### src/rtl/sdram_stream_writer_if.sv
// Byte-stream intake and toggle req/ack write channel of the SDRAM stream writer.
// The writer uses the master modport; the stream source and SDRAM controller use the slave modport.
interface sdram_stream_writer_if #(
    parameter int ADDR_BITS = 24
);
    logic                 s_valid;
    logic                 s_ready;
    logic [7:0]           s_data;
    logic                 mem_req;
    logic                 mem_ack;
    logic                 mem_we;
    logic [ADDR_BITS-1:0] mem_address;
    logic [15:0]          mem_data_write;

    modport master (
        input  s_valid, s_data, mem_ack,
        output s_ready, mem_req, mem_we, mem_address, mem_data_write
    );

    modport slave (
        output s_valid, s_data, mem_ack,
        input  s_ready, mem_req, mem_we, mem_address, mem_data_write
    );
endinterface

### src/rtl/sdram_stream_writer.sv
// Packs a byte stream little-endian into 16-bit words and writes them to consecutive SDRAM
// word addresses over a toggle req/ack channel, with a pack word and a hold word in flight.
module sdram_stream_writer #(
    parameter int ADDR_BITS = 24
) (
    input  logic                   clk,
    input  logic                   rst_n,
    input  logic                   start,
    input  logic [ADDR_BITS-1:0]   start_addr,
    input  logic [ADDR_BITS:0]     byte_count,
    sdram_stream_writer_if.master  bus,
    output logic                   busy,
    output logic                   done
);

    localparam logic [ADDR_BITS-1:0] ADDR_ONE = {{(ADDR_BITS-1){1'b0}}, 1'b1};
    localparam logic [ADDR_BITS:0]   REM_ONE  = {{ADDR_BITS{1'b0}}, 1'b1};

    typedef enum logic [1:0] {
        ST_IDLE,
        ST_RUN,
        ST_DONE
    } state_t;

    state_t state;
    state_t state_next;

    logic [ADDR_BITS-1:0] addr;        // address of the word currently in the hold register
    logic [ADDR_BITS:0]   remaining;
    logic [15:0]          pack_data;
    logic                 pack_idx;
    logic                 pack_full;
    logic [15:0]          hold_data;
    logic                 hold_valid;
    logic                 issued;
    logic                 req_q;
    logic                 we_q;
    logic [ADDR_BITS-1:0] address_q;
    logic [15:0]          wdata_q;

    logic                 pending;
    logic                 write_done;
    logic                 hold_free;
    logic                 load_hold;
    logic                 issue_held;
    logic                 issue_next;
    logic                 accept;
    logic                 last_byte;
    logic [ADDR_BITS-1:0] addr_inc;

    assign pending    = req_q != bus.mem_ack;
    assign write_done = hold_valid && issued && !pending;
    assign hold_free  = !hold_valid || write_done;
    assign load_hold  = pack_full && hold_free;
    assign issue_held = hold_valid && !issued;
    // A word that completes while the previous write is acknowledged goes out on the same edge.
    assign issue_next = load_hold && write_done;
    assign last_byte  = remaining == REM_ONE;
    assign addr_inc   = addr + ADDR_ONE;

    assign bus.s_ready        = (state == ST_RUN) && !pack_full && (remaining != '0);
    assign accept             = bus.s_valid && bus.s_ready;
    assign bus.mem_req        = req_q;
    assign bus.mem_we         = we_q;
    assign bus.mem_address    = address_q;
    assign bus.mem_data_write = wdata_q;

    assign busy = state == ST_RUN;
    assign done = state == ST_DONE;

    always_ff @(posedge clk) begin
        if (!rst_n) state <= ST_IDLE;
        else        state <= state_next;
    end

    always_comb begin
        // NOTE: default assigned first so no branch leaves state_next unassigned and infers a latch.
        state_next = state;
        case (state)
            ST_IDLE: if (start) state_next = (byte_count == '0) ? ST_DONE : ST_RUN;
            ST_RUN:  if (remaining == '0 && !pack_full && hold_free) state_next = ST_DONE;
            ST_DONE: state_next = ST_IDLE;
            default: state_next = ST_IDLE;
        endcase
    end

    always_ff @(posedge clk) begin
        if (!rst_n) begin
            addr       <= '0;
            remaining  <= '0;
            pack_data  <= '0;
            pack_idx   <= 1'b0;
            pack_full  <= 1'b0;
            hold_data  <= '0;
            hold_valid <= 1'b0;
            issued     <= 1'b0;
            req_q      <= 1'b0;
            we_q       <= 1'b0;
            address_q  <= '0;
            wdata_q    <= '0;
        end else begin
            // NOTE: non-blocking assignments so every branch below reads pre-edge register values.
            if (state == ST_IDLE && start && byte_count != '0) begin
                addr      <= start_addr;
                remaining <= byte_count;
            end

            if (accept) begin
                remaining <= remaining - REM_ONE;
                if (!pack_idx) begin
                    pack_data <= {8'h00, bus.s_data};
                    if (last_byte) pack_full <= 1'b1;
                    else           pack_idx  <= 1'b1;
                end else begin
                    pack_data[15:8] <= bus.s_data;
                    pack_idx        <= 1'b0;
                    pack_full       <= 1'b1;
                end
            end

            if (load_hold) begin
                hold_data  <= pack_data;
                hold_valid <= 1'b1;
                pack_full  <= 1'b0;
            end

            if (write_done) begin
                addr <= addr_inc;
                if (!load_hold) begin
                    hold_valid <= 1'b0;
                    issued     <= 1'b0;
                    we_q       <= 1'b0;
                end
            end

            if (issue_held || issue_next) begin
                req_q     <= ~req_q;
                we_q      <= 1'b1;
                issued    <= 1'b1;
                address_q <= issue_held ? addr : addr_inc;
                wdata_q   <= issue_held ? hold_data : pack_data;
            end
        end
    end

endmodule
### src/flat_wrapper.sv
// flat-port wrapper written by rule: the top's interface ports become plain ports
module sdram_stream_writer_flat 
#(
    parameter int ADDR_BITS = 24
)
  (clk, rst_n, start, start_addr, byte_count, busy, done, bus_s_valid, bus_s_data, bus_mem_ack, bus_s_ready, bus_mem_req, bus_mem_we, bus_mem_address, bus_mem_data_write);
  sdram_stream_writer_if #(.ADDR_BITS(ADDR_BITS)) bus_i ();
  input  logic clk;
  input  logic rst_n;
  input  logic start;
  input  logic [ADDR_BITS-1:0] start_addr;
  input  logic [ADDR_BITS:0] byte_count;
  output logic busy;
  output logic done;
  input wire logic [$bits(bus_i.s_valid)-1:0] bus_s_valid;
  input wire logic [$bits(bus_i.s_data)-1:0] bus_s_data;
  input wire logic [$bits(bus_i.mem_ack)-1:0] bus_mem_ack;
  output wire logic [$bits(bus_i.s_ready)-1:0] bus_s_ready;
  output wire logic [$bits(bus_i.mem_req)-1:0] bus_mem_req;
  output wire logic [$bits(bus_i.mem_we)-1:0] bus_mem_we;
  output wire logic [$bits(bus_i.mem_address)-1:0] bus_mem_address;
  output wire logic [$bits(bus_i.mem_data_write)-1:0] bus_mem_data_write;
  assign bus_i.s_valid = bus_s_valid;
  assign bus_i.s_data = bus_s_data;
  assign bus_i.mem_ack = bus_mem_ack;
  assign bus_s_ready = bus_i.s_ready;
  assign bus_mem_req = bus_i.mem_req;
  assign bus_mem_we = bus_i.mem_we;
  assign bus_mem_address = bus_i.mem_address;
  assign bus_mem_data_write = bus_i.mem_data_write;
  sdram_stream_writer #(.ADDR_BITS(ADDR_BITS)) u_core (.clk(clk), .rst_n(rst_n), .start(start), .start_addr(start_addr), .byte_count(byte_count), .bus(bus_i), .busy(busy), .done(done));
endmodule
### config.mk
export PLATFORM = ihp-sg13g2
export DESIGN_NAME = sdram_stream_writer_flat
export DESIGN_NICKNAME = d
export VERILOG_FILES = /design/src/rtl/sdram_stream_writer_if.sv /design/src/rtl/sdram_stream_writer.sv /design/src/flat_wrapper.sv
export SDC_FILE = /design/constraint.sdc
export NUM_CORES = 1
export LEC_CHECK = 0
export CORE_MARGIN = 24
export CORE_UTILIZATION = 43
export DETAILED_ROUTE_END_ITERATION = 10
export DONT_BUFFER_PORTS = 1
export GPL_ROUTABILITY_DRIVEN = 0
export GPL_TIMING_DRIVEN = 1
export SYNTH_ARGS = -nofsm -noshare
export SYNTH_HDL_FRONTEND = slang
export SYNTH_SLANG_ARGS = --single-unit
export TNS_END_PERCENT = 50
### constraint.sdc
create_clock -name clk -period 3 [get_ports clk]
set_input_delay 0.45 -clock clk [delete_from_list [all_inputs] [get_ports clk]]
set_output_delay 0.45 -clock clk [all_outputs]
set_load 0.02 [all_outputs]
### ihp-sg13g2_excerpts/config.mk
# From ihp-sg13g2/config.mk (excerpt)
# A value set with ?= is a default, which the design's own settings replace.
export DONT_USE_CELLS += \
sg13g2_lgcp_1 \
sg13g2_sighold \
sg13g2_slgcp_1 \
sg13g2_dfrbp_2
export IO_PLACER_V ?= Metal2
export IO_PLACER_H ?= Metal3
export MIN_ROUTING_LAYER    ?= Metal2
export MAX_ROUTING_LAYER    ?= Metal5
### ihp-sg13g2_excerpts/tech.lef
# From ihp-sg13g2/lef/sg13g2_tech.lef (excerpt)
LAYER Metal1
  TYPE ROUTING ;
  DIRECTION HORIZONTAL ;
  PITCH 0.42 ;
  WIDTH 0.16 ;
END Metal1
LAYER Metal2
  TYPE ROUTING ;
  DIRECTION VERTICAL ;
  PITCH 0.48 ;
  WIDTH 0.20 ;
END Metal2
LAYER Metal3
  TYPE ROUTING ;
  DIRECTION HORIZONTAL ;
  PITCH 0.42 ;
  WIDTH 0.20 ;
END Metal3
LAYER Metal4
  TYPE ROUTING ;
  DIRECTION VERTICAL ;
  PITCH 0.48 ;
  WIDTH 0.20 ;
END Metal4
LAYER Metal5
  TYPE ROUTING ;
  DIRECTION HORIZONTAL ;
  PITCH 0.42 ;
  WIDTH 0.20 ;
END Metal5
# From ihp-sg13g2/lef/sg13g2_stdcell.lef (excerpt)
SITE CoreSite
  CLASS CORE ;
  SIZE 0.48 BY 3.78 ;
END CoreSite
### ihp-sg13g2_excerpts/setRC.tcl
# From ihp-sg13g2/setRC.tcl (excerpt)
# Resistance in kohm and capacitance in pF, per um of wire. Final timing uses extracted values instead.
set_layer_rc -layer Metal2 -resistance 2.53519E-03 -capacitance 1.69121E-04
set_layer_rc -layer Metal3 -resistance 1.54329E-03 -capacitance 1.82832E-04
set_layer_rc -layer Metal4 -resistance 6.31424E-04 -capacitance 1.66454E-04
set_layer_rc -layer Metal5 -resistance 6.84051E-04 -capacitance 8.57431E-05
set_wire_rc -signal -resistance 2.07259E-03 -capacitance 1.73072E-04
set_wire_rc -clock -resistance 2.48603E-03 -capacitance 1.44812E-04
### ihp-sg13g2_excerpts/cells.lib
/* An excerpt, not the whole library; the values are those that the flow read. Cells: for some kinds
   of gate, the type with the most instances after synthesis. Some cells of the worst setup path
   after synthesis are included. Some of that path's arcs have their delay table, in full. Of an
   arc's conditions, only those that set its delay on the path are kept. Further tables are
   examples, with their first few index points only. Everything else is left out. */
/* ihp-sg13g2/lib/sg13g2_stdcell_typ_1p20V_25C.lib */
library (sg13g2_stdcell_typ_1p20V_25C) {
  delay_model : table_lookup;
  capacitive_load_unit (1,pf);
  leakage_power_unit : "1pW";
  time_unit : "1ns";
  voltage_unit : "1V";
  input_threshold_pct_fall : 50;
  input_threshold_pct_rise : 50;
  nom_temperature : 25;
  nom_voltage : 1.2;
  output_threshold_pct_fall : 50;
  output_threshold_pct_rise : 50;
  slew_lower_threshold_pct_fall : 20;
  slew_lower_threshold_pct_rise : 20;
  slew_upper_threshold_pct_fall : 80;
  slew_upper_threshold_pct_rise : 80;
  operating_conditions (sg13g2_stdcell_typ_1p20V_25C) {
    process : 1;
    temperature : 25;
    voltage : 1.2;
  }
  power_lut_template (POWER_7x7ds1) {
    variable_1 : input_transition_time;
    variable_2 : total_output_net_capacitance;
  }
  lu_table_template (TIMING_DELAY_7x7ds1) {
    variable_1 : input_net_transition;
    variable_2 : total_output_net_capacitance;
  }
  power_lut_template (passive_POWER_7x1ds1) {
    variable_1 : input_transition_time;
  }
  cell (sg13g2_a21oi_1) {
    area : 9.072;
    cell_leakage_power : 114.477;
    pin (Y) {
      direction : "output";
      function : "!((A1*A2)+B1)";
      internal_power () {
        related_pin : "B1";
        rise_power (POWER_7x7ds1) {
          index_1 ("0.0186, 0.0966, 0.174");
          index_2 ("0.001, 0.0234");
          values ( \
            "0.00220478, 0.00264468", \
            "0.00214634, 0.00240001", \
            "0.00229774, 0.00232475" \
          );
        }
      }
    }
    pin (A1) {
      direction : "input";
      capacitance : 0.00301392;
    }
    pin (A2) {
      direction : "input";
      capacitance : 0.00304949;
    }
    pin (B1) {
      direction : "input";
      capacitance : 0.00287829;
    }
  }
  cell (sg13g2_dfrbpq_1) {
    area : 48.9888;
    cell_leakage_power : 510.516;
    pin (Q) {
      direction : "output";
      function : "IQ";
    }
    pin (CLK) {
      direction : "input";
      capacitance : 0.00276968;
      internal_power () {
        rise_power (passive_POWER_7x1ds1) {
          index_1 ("0.0186, 0.0966, 0.174");
          values ( \
            "0.0110468, 0.0106605, 0.0106869" \
          );
        }
      }
    }
    pin (D) {
      direction : "input";
      capacitance : 0.00141962;
    }
    pin (RESET_B) {
      direction : "input";
      capacitance : 0.00508666;
    }
    ff (IQ,IQN) {
      clear : "RESET_B'";
      clocked_on : "CLK";
      next_state : "D";
    }
  }
  cell (sg13g2_mux2_1) {
    area : 18.144;
    pin (X) {
      direction : "output";
      function : "(!S*A0)+(S*A1)";
      timing () {
        related_pin : "S";
        timing_sense : negative_unate;
        timing_type : combinational;
        when : "(A0 * !A1)";
        cell_fall (TIMING_DELAY_7x7ds1) {
          index_1 ("0.0186, 0.0966, 0.174, 0.3294, 0.6408, 1.263, 2.5074");
          index_2 ("0.001, 0.0234, 0.039, 0.0648, 0.108, 0.18, 0.3");
          values ( \
            "0.138607, 0.204684, 0.240811, 0.299048, 0.395457, 0.555442, 0.821987", \
            "0.171992, 0.237997, 0.274246, 0.332492, 0.428918, 0.58914, 0.855724", \
            "0.193266, 0.259153, 0.295551, 0.353757, 0.450214, 0.610351, 0.876965", \
            "0.223782, 0.289763, 0.326061, 0.384371, 0.480781, 0.640974, 0.90745", \
            "0.268417, 0.334422, 0.370815, 0.429111, 0.525507, 0.685743, 0.952196", \
            "0.330238, 0.396961, 0.433315, 0.491585, 0.588106, 0.748273, 1.01484", \
            "0.412935, 0.481315, 0.517845, 0.576458, 0.672935, 0.833431, 1.0999" \
          );
        }
      }
    }
    pin (A0) {
      direction : "input";
      capacitance : 0.00278055;
    }
    pin (A1) {
      direction : "input";
      capacitance : 0.00288461;
    }
    pin (S) {
      direction : "input";
      capacitance : 0.00505031;
    }
  }
  cell (sg13g2_nand3_1) {
    area : 9.072;
    pin (Y) {
      direction : "output";
      function : "!(A*B*C)";
      timing () {
        related_pin : "C";
        timing_sense : negative_unate;
        timing_type : combinational;
        cell_rise (TIMING_DELAY_7x7ds1) {
          index_1 ("0.0186, 0.0966, 0.174, 0.3294, 0.6408, 1.263, 2.5074");
          index_2 ("0.001, 0.0234, 0.039, 0.0648, 0.108, 0.18, 0.3");
          values ( \
            "0.0313866, 0.0958941, 0.139441, 0.211636, 0.330721, 0.53022, 0.861751", \
            "0.0617536, 0.139592, 0.184045, 0.255866, 0.375537, 0.575159, 0.906614", \
            "0.0792797, 0.175198, 0.224006, 0.298042, 0.417999, 0.617091, 0.948859", \
            "0.102656, 0.231595, 0.291776, 0.376799, 0.503878, 0.705288, 1.03718", \
            "0.132787, 0.314283, 0.394878, 0.504831, 0.656829, 0.876483, 1.21634", \
            "0.167397, 0.421963, 0.536974, 0.685804, 0.887002, 1.15827, 1.54223", \
            "0.202573, 0.555001, 0.719473, 0.935239, 1.21367, 1.58174, 2.07117" \
          );
        }
      }
    }
    pin (A) {
      direction : "input";
      capacitance : 0.00287977;
    }
    pin (B) {
      direction : "input";
      capacitance : 0.00300949;
    }
    pin (C) {
      direction : "input";
      capacitance : 0.00297917;
    }
  }
  cell (sg13g2_o21ai_1) {
    area : 9.072;
    cell_leakage_power : 126.64;
    pin (Y) {
      direction : "output";
      function : "!((A1+A2)*B1)";
    }
    pin (A1) {
      direction : "input";
      capacitance : 0.00337155;
    }
    pin (A2) {
      direction : "input";
      capacitance : 0.0033406;
    }
    pin (B1) {
      direction : "input";
      capacitance : 0.00320963;
    }
  }
  cell (sg13g2_xnor2_1) {
    area : 14.5152;
    pin (Y) {
      direction : "output";
      function : "!(A^B)";
      timing () {
        related_pin : "B";
        timing_sense : positive_unate;
        timing_type : combinational;
        when : "A";
        cell_fall (TIMING_DELAY_7x7ds1) {
          index_1 ("0.0186, 0.0966, 0.174, 0.3294, 0.6408, 1.263, 2.5074");
          index_2 ("0.001, 0.0234, 0.039, 0.0648, 0.108, 0.18, 0.3");
          values ( \
            "0.0719399, 0.16319, 0.226812, 0.332832, 0.510714, 0.807499, 1.30246", \
            "0.103958, 0.197621, 0.261463, 0.36738, 0.544958, 0.841922, 1.3369", \
            "0.124748, 0.219568, 0.283388, 0.389361, 0.566959, 0.863857, 1.35867", \
            "0.154555, 0.252014, 0.315671, 0.421833, 0.598694, 0.895938, 1.39053", \
            "0.19492, 0.296388, 0.360298, 0.466335, 0.643191, 0.939194, 1.43381", \
            "0.244924, 0.354675, 0.419307, 0.524735, 0.701758, 0.997893, 1.49123", \
            "0.304219, 0.432399, 0.497355, 0.60497, 0.782212, 1.07803, 1.5721" \
          );
        }
      }
    }
    pin (A) {
      direction : "input";
      capacitance : 0.00562179;
    }
    pin (B) {
      direction : "input";
      capacitance : 0.00508831;
    }
  }
}
# Use of the excerpt's cells after synthesis
synth_cells_by_type:
  columns: ["lib_cell", "count", "total_area_um2"]
  rows:
  - ["dfrbpq_1", 128, 6270.6]
  - ["a21oi_1", 98, 889.1]
  - ["o21ai_1", 74, 671.3]
  - ["nand3_1", 35, 317.5]
  - ["mux2_1", 24, 435.5]
  - ["xnor2_1", 3, 43.5]
  - ["other types (28)", 431, 3937.2]
  - ["total", 793, 12564.6]

# Cell delays on the worst setup path before layout
# No wires, ideal clock.
synth_path_start:
  path_type: "input-to-reg"
  input_arrival_ns: 0.4500
synth_arcs:
  columns: ["lib_cell", "pins", "edges", "input_slew_ns", "load_cap_pF", "arc_delay_ns", "out_arrival_ns"]
  rows:
  - ["xnor2_1", "B->Y", "fall->fall", 0.0000, 0.0082, 0.0935, 0.5435]
  - ["nand3_1", "C->Y", "fall->rise", 0.0773, 0.0023, 0.0586, 0.6020]
  - ["buf_1", "A->X", "rise->rise", 0.0434, 0.0195, 0.1146, 0.7166]
  - ["a21o_1", "A2->X", "rise->rise", 0.0884, 0.0023, 0.1185, 0.8352]
  - ["buf_1", "A->X", "rise->rise", 0.0272, 0.0380, 0.1598, 0.9949]
  - ["buf_1", "A->X", "rise->rise", 0.1624, 0.0490, 0.2389, 1.2338]
  - ["mux2_1", "S->X", "rise->fall", 0.2073, 0.0025, 0.2042, 1.4380]
  - ["and2_1", "B->X", "fall->fall", 0.0340, 0.0014, 0.0696, 1.5076]
synth_path_end:
  arrival_ns: 1.5076
  required_time_ns: 2.8829
  path_slack_ns: 1.3753

==> impl_metrics.env <==
export IMPL_arrival_ns=1.64
export IMPL_slew_violations=0
export IMPL_post_route_period_util_pct=69.69
export IMPL_wl_metal2_mm=14.34
export IMPL_cts_sinks=128
export IMPL_wl_metal4_um=856
export IMPL_n_antenna_cell=0
export IMPL_worstSetupStartpointType="flip-flop"
export IMPL_hpwl_mm=20.95
export IMPL_fmax_mhz=478.3
export IMPL_cts_tree="done"
export IMPL_rows=44
export IMPL_io_pins=107
export IMPL_max_stage_delay_ns=0.41
export IMPL_ys_types=34
export IMPL_fin_nets=1027
export IMPL_clkSlewWorstSetupHoldPaths_ns=0.02
export IMPL_drv_cap=0
export IMPL_place_inst=914
export IMPL_grt_overflow=0
export IMPL_cp_max_fo=7
export IMPL_status="finished, violations left"
export IMPL_cpMaxStageDelayCell="nand4_1"
export IMPL_cts_setup_buffers=0
export IMPL_antenna_found_initial=0
export IMPL_remaining_drc_errors=0
export IMPL_stdcell_area_um2=14880
export IMPL_wl_mm=27.39
export IMPL_whs_path_depth=1
export IMPL_final_cell_mix="dfrbpq_1 (128), tiehi (128), a21oi_1 (98), o21ai_1 (74), nor2_1 (73)"
export IMPL_ys_warn_count=1
export IMPL_cp_required_ns=2.55
export IMPL_final_layout_size_suffix_gt1_share_pct=5.815
export IMPL_cts_hold_buf=0
export IMPL_synthTopCellsByArea="dfrbpq_1 (50%), a21oi_1 (7.1%), o21ai_1 (5.3%)"
export IMPL_grt_max_degree=49
export IMPL_r2r_slack_ns=1.00
export IMPL_hold_ws_ns=0.1759
export IMPL_firstDrtPassIters=4
export IMPL_clockBufferDepth=3
export IMPL_setup_viol=0
export IMPL_wl_per_cell_um=28.44
export IMPL_synth_top_cell_by_area="dfrbpq_1"
export IMPL_cts_htree_levels=5
export IMPL_endpoint_kind="primary output"
export IMPL_clkLatencyLatePin_ns=0.37
export IMPL_syn_cell_area_um2=12570
export IMPL_final_cells=963
export IMPL_wl_metal3_mm=12.19
export IMPL_grt_pass1_wl_mm=42.40
export IMPL_criticalPathCategory="flip-flop to primary output"
export IMPL_fp_dieW_um=219.0
export IMPL_dieArea_um2=47940
export IMPL_netlist_area_leader_share_pct=49.91
export IMPL_setup_tns_ns=0
export IMPL_crit_chain="nor4_1, nand4_1, nor2_2, nor3_1"
export IMPL_peakVddDrop_mv=2.461
export IMPL_port_buffers=0
export IMPL_core_area_um2=28420
export IMPL_reg2reg_to="u_core.pack_data[6]$_SDFFE_PN0P_"
export IMPL_post_cts_resized=0
export IMPL_drt_iter0_markers=272
export IMPL_relSlewSlack_pct=82.56
export IMPL_p_leak_nw=926.5
export IMPL_min_from="rst_n"
export IMPL_cts_root_buf="buf_8"
export IMPL_ant_nets=0
export IMPL_hold_path_class="input pin to flip-flop"
export IMPL_r2r_start="u_core.remaining[2]$_SDFFE_PN0P_"
export IMPL_area_growth_pct=18.39
export IMPL_drv_fanout=1
export IMPL_numCtsBuffers=49
export IMPL_min_to="u_core.hold_data[3]$_SDFFE_PN0P_"
export IMPL_num_vias=5987
export IMPL_skew_ns=0.008676
export IMPL_nWellTaps=0
export IMPL_ys_seq_area_share_pct=49.91
export IMPL_dr_max_layer_used="Metal4"
export IMPL_fin_crit_ns=2.091
export IMPL_powerDensity_nw_per_um2=328.4
export IMPL_reg2reg_depth=8
export IMPL_grt_usage_pct=7.706
export IMPL_start_util_pct=44.22
export IMPL_violations="max-fanout violations"
export IMPL_n_fill_cell=1600
export IMPL_worst_pin_slew_ns=0.4373
export IMPL_ys_seq_elements=128
export IMPL_hold_viol=0
export IMPL_netlist_instances=793
export IMPL_first_global_vias=6110
export IMPL_avgSynthCellArea_um2=15.85
export IMPL_dieHeight_um=219.0
export IMPL_vias_per_cell=6.217
export IMPL_rsz0062_at_grt="no"
export IMPL_dpl_cell_area_um2=13370
## flip-flops by register name, summed over array words and instances (netlist names)
| register | count |
|---|---|
| u_core.addr | 24 |
| u_core.bus.mem_address | 24 |
| u_core.bus.mem_data_write | 16 |
| u_core.bus.mem_req | 1 |
| u_core.hold_data | 16 |
| u_core.hold_valid | 1 |
| u_core.issued | 1 |
| u_core.pack_data | 16 |
| u_core.pack_full | 1 |
| u_core.pack_idx | 1 |
| u_core.remaining | 25 |
| u_core.state | 2 |
## synthesized netlist by cell type (all sizes together)
cell      n
dfrbpq  128
a21oi    98
nor2     74
o21ai    74
buf      69
nand2    59
a22oi    50
and2     35
nand3    35
nor3     31
mux2     24
nor4     18
nor2b    14
inv      12
and3     10
nand2b   10
nand4    10
or2       9
a221oi    7
nand3b    7
and4      6
a21o      4
xnor2     3
or4       2
xor2      2
or3       1
tiehi     1
## cells by family after synthesis
group / after synthesis / synth area share [%]
AO/OA/AOI/OAI: 233 / 17.95
XOR/XNOR: 5 / 0.5776
buffers and inverters: 81 / 5.069
flip-flops: 128 / 49.91
multiplexers: 24 / 3.466
other: 1 / 0.05776
AND/OR/NAND/NOR: 321 / 22.97
## worst max-delay path, delay by kind of cell (launching register included)
family / cells / cell delay, ns
simple gates: 4 / 1.06
flops: 1 / 0.21
## how the worst max path moves through the flow
stage                                                  end  slack [ns]  cells after the start                        startpoint
final                                          bus_s_ready        0.91                      4  u_core.remaining[2]$_SDFFE_PN0P_
after global routing                           bus_s_ready        0.72                      4  u_core.remaining[2]$_SDFFE_PN0P_
after CTS                                      bus_s_ready        0.88                      4  u_core.remaining[2]$_SDFFE_PN0P_
after detailed placement       u_core.addr[6]$_SDFFE_PN0P_        0.94                      7                     byte_count[1]
after global placement         u_core.addr[6]$_SDFFE_PN0P_        0.95                      7                    byte_count[10]
after floorplan           u_core.hold_data[7]$_SDFFE_PN0P_        1.38                      8                       bus_mem_ack
## report_power, final
group	internal, mW	switching, mW	total [mW]
sequential	2.39	0.0441	2.44
combinational	0.0770	0.148	0.225
clock	1.58	0.646	2.22
total	4.05	0.838	4.89
## metrics by stage
stage / power, mW / setup slack (ns) / util, %
2_1_floorplan: 2.626 / 1.375 / -
3_3_place_gp: 2.672 / 0.9501 / 47.06
3_5_place_dp: 2.675 / 0.9368 / 47.06
4_1_cts: 4.904 / 0.8827 / 52.35
5_1_grt: 5.033 / 0.7203 / 52.35
6_report: 4.885 / 0.9094 / 52.35
## per-layer routing
metal / vias to the layer above / track usage [%]
Metal1: 3143 / -
Metal4: 0 / 0
Metal5: - / 0
Metal3: 119 / 12.25
Metal2: 2725 / 19.33
## layout make-up
cell class / instances / area, µm² / area share (%)
repair buffers: 63 / 457.2 / 3.073
tie cells: 128 / 929.0 / 6.244
flip-flops and latches: 128 / 6271 / 42.15
clock buffers: 49 / 1504 / 10.11
inverters: 12 / 65.32 / 0.4390
multi-input cells: 583 / 5652 / 37.99
No activity file was read; power rests on OpenSTA's default activity.
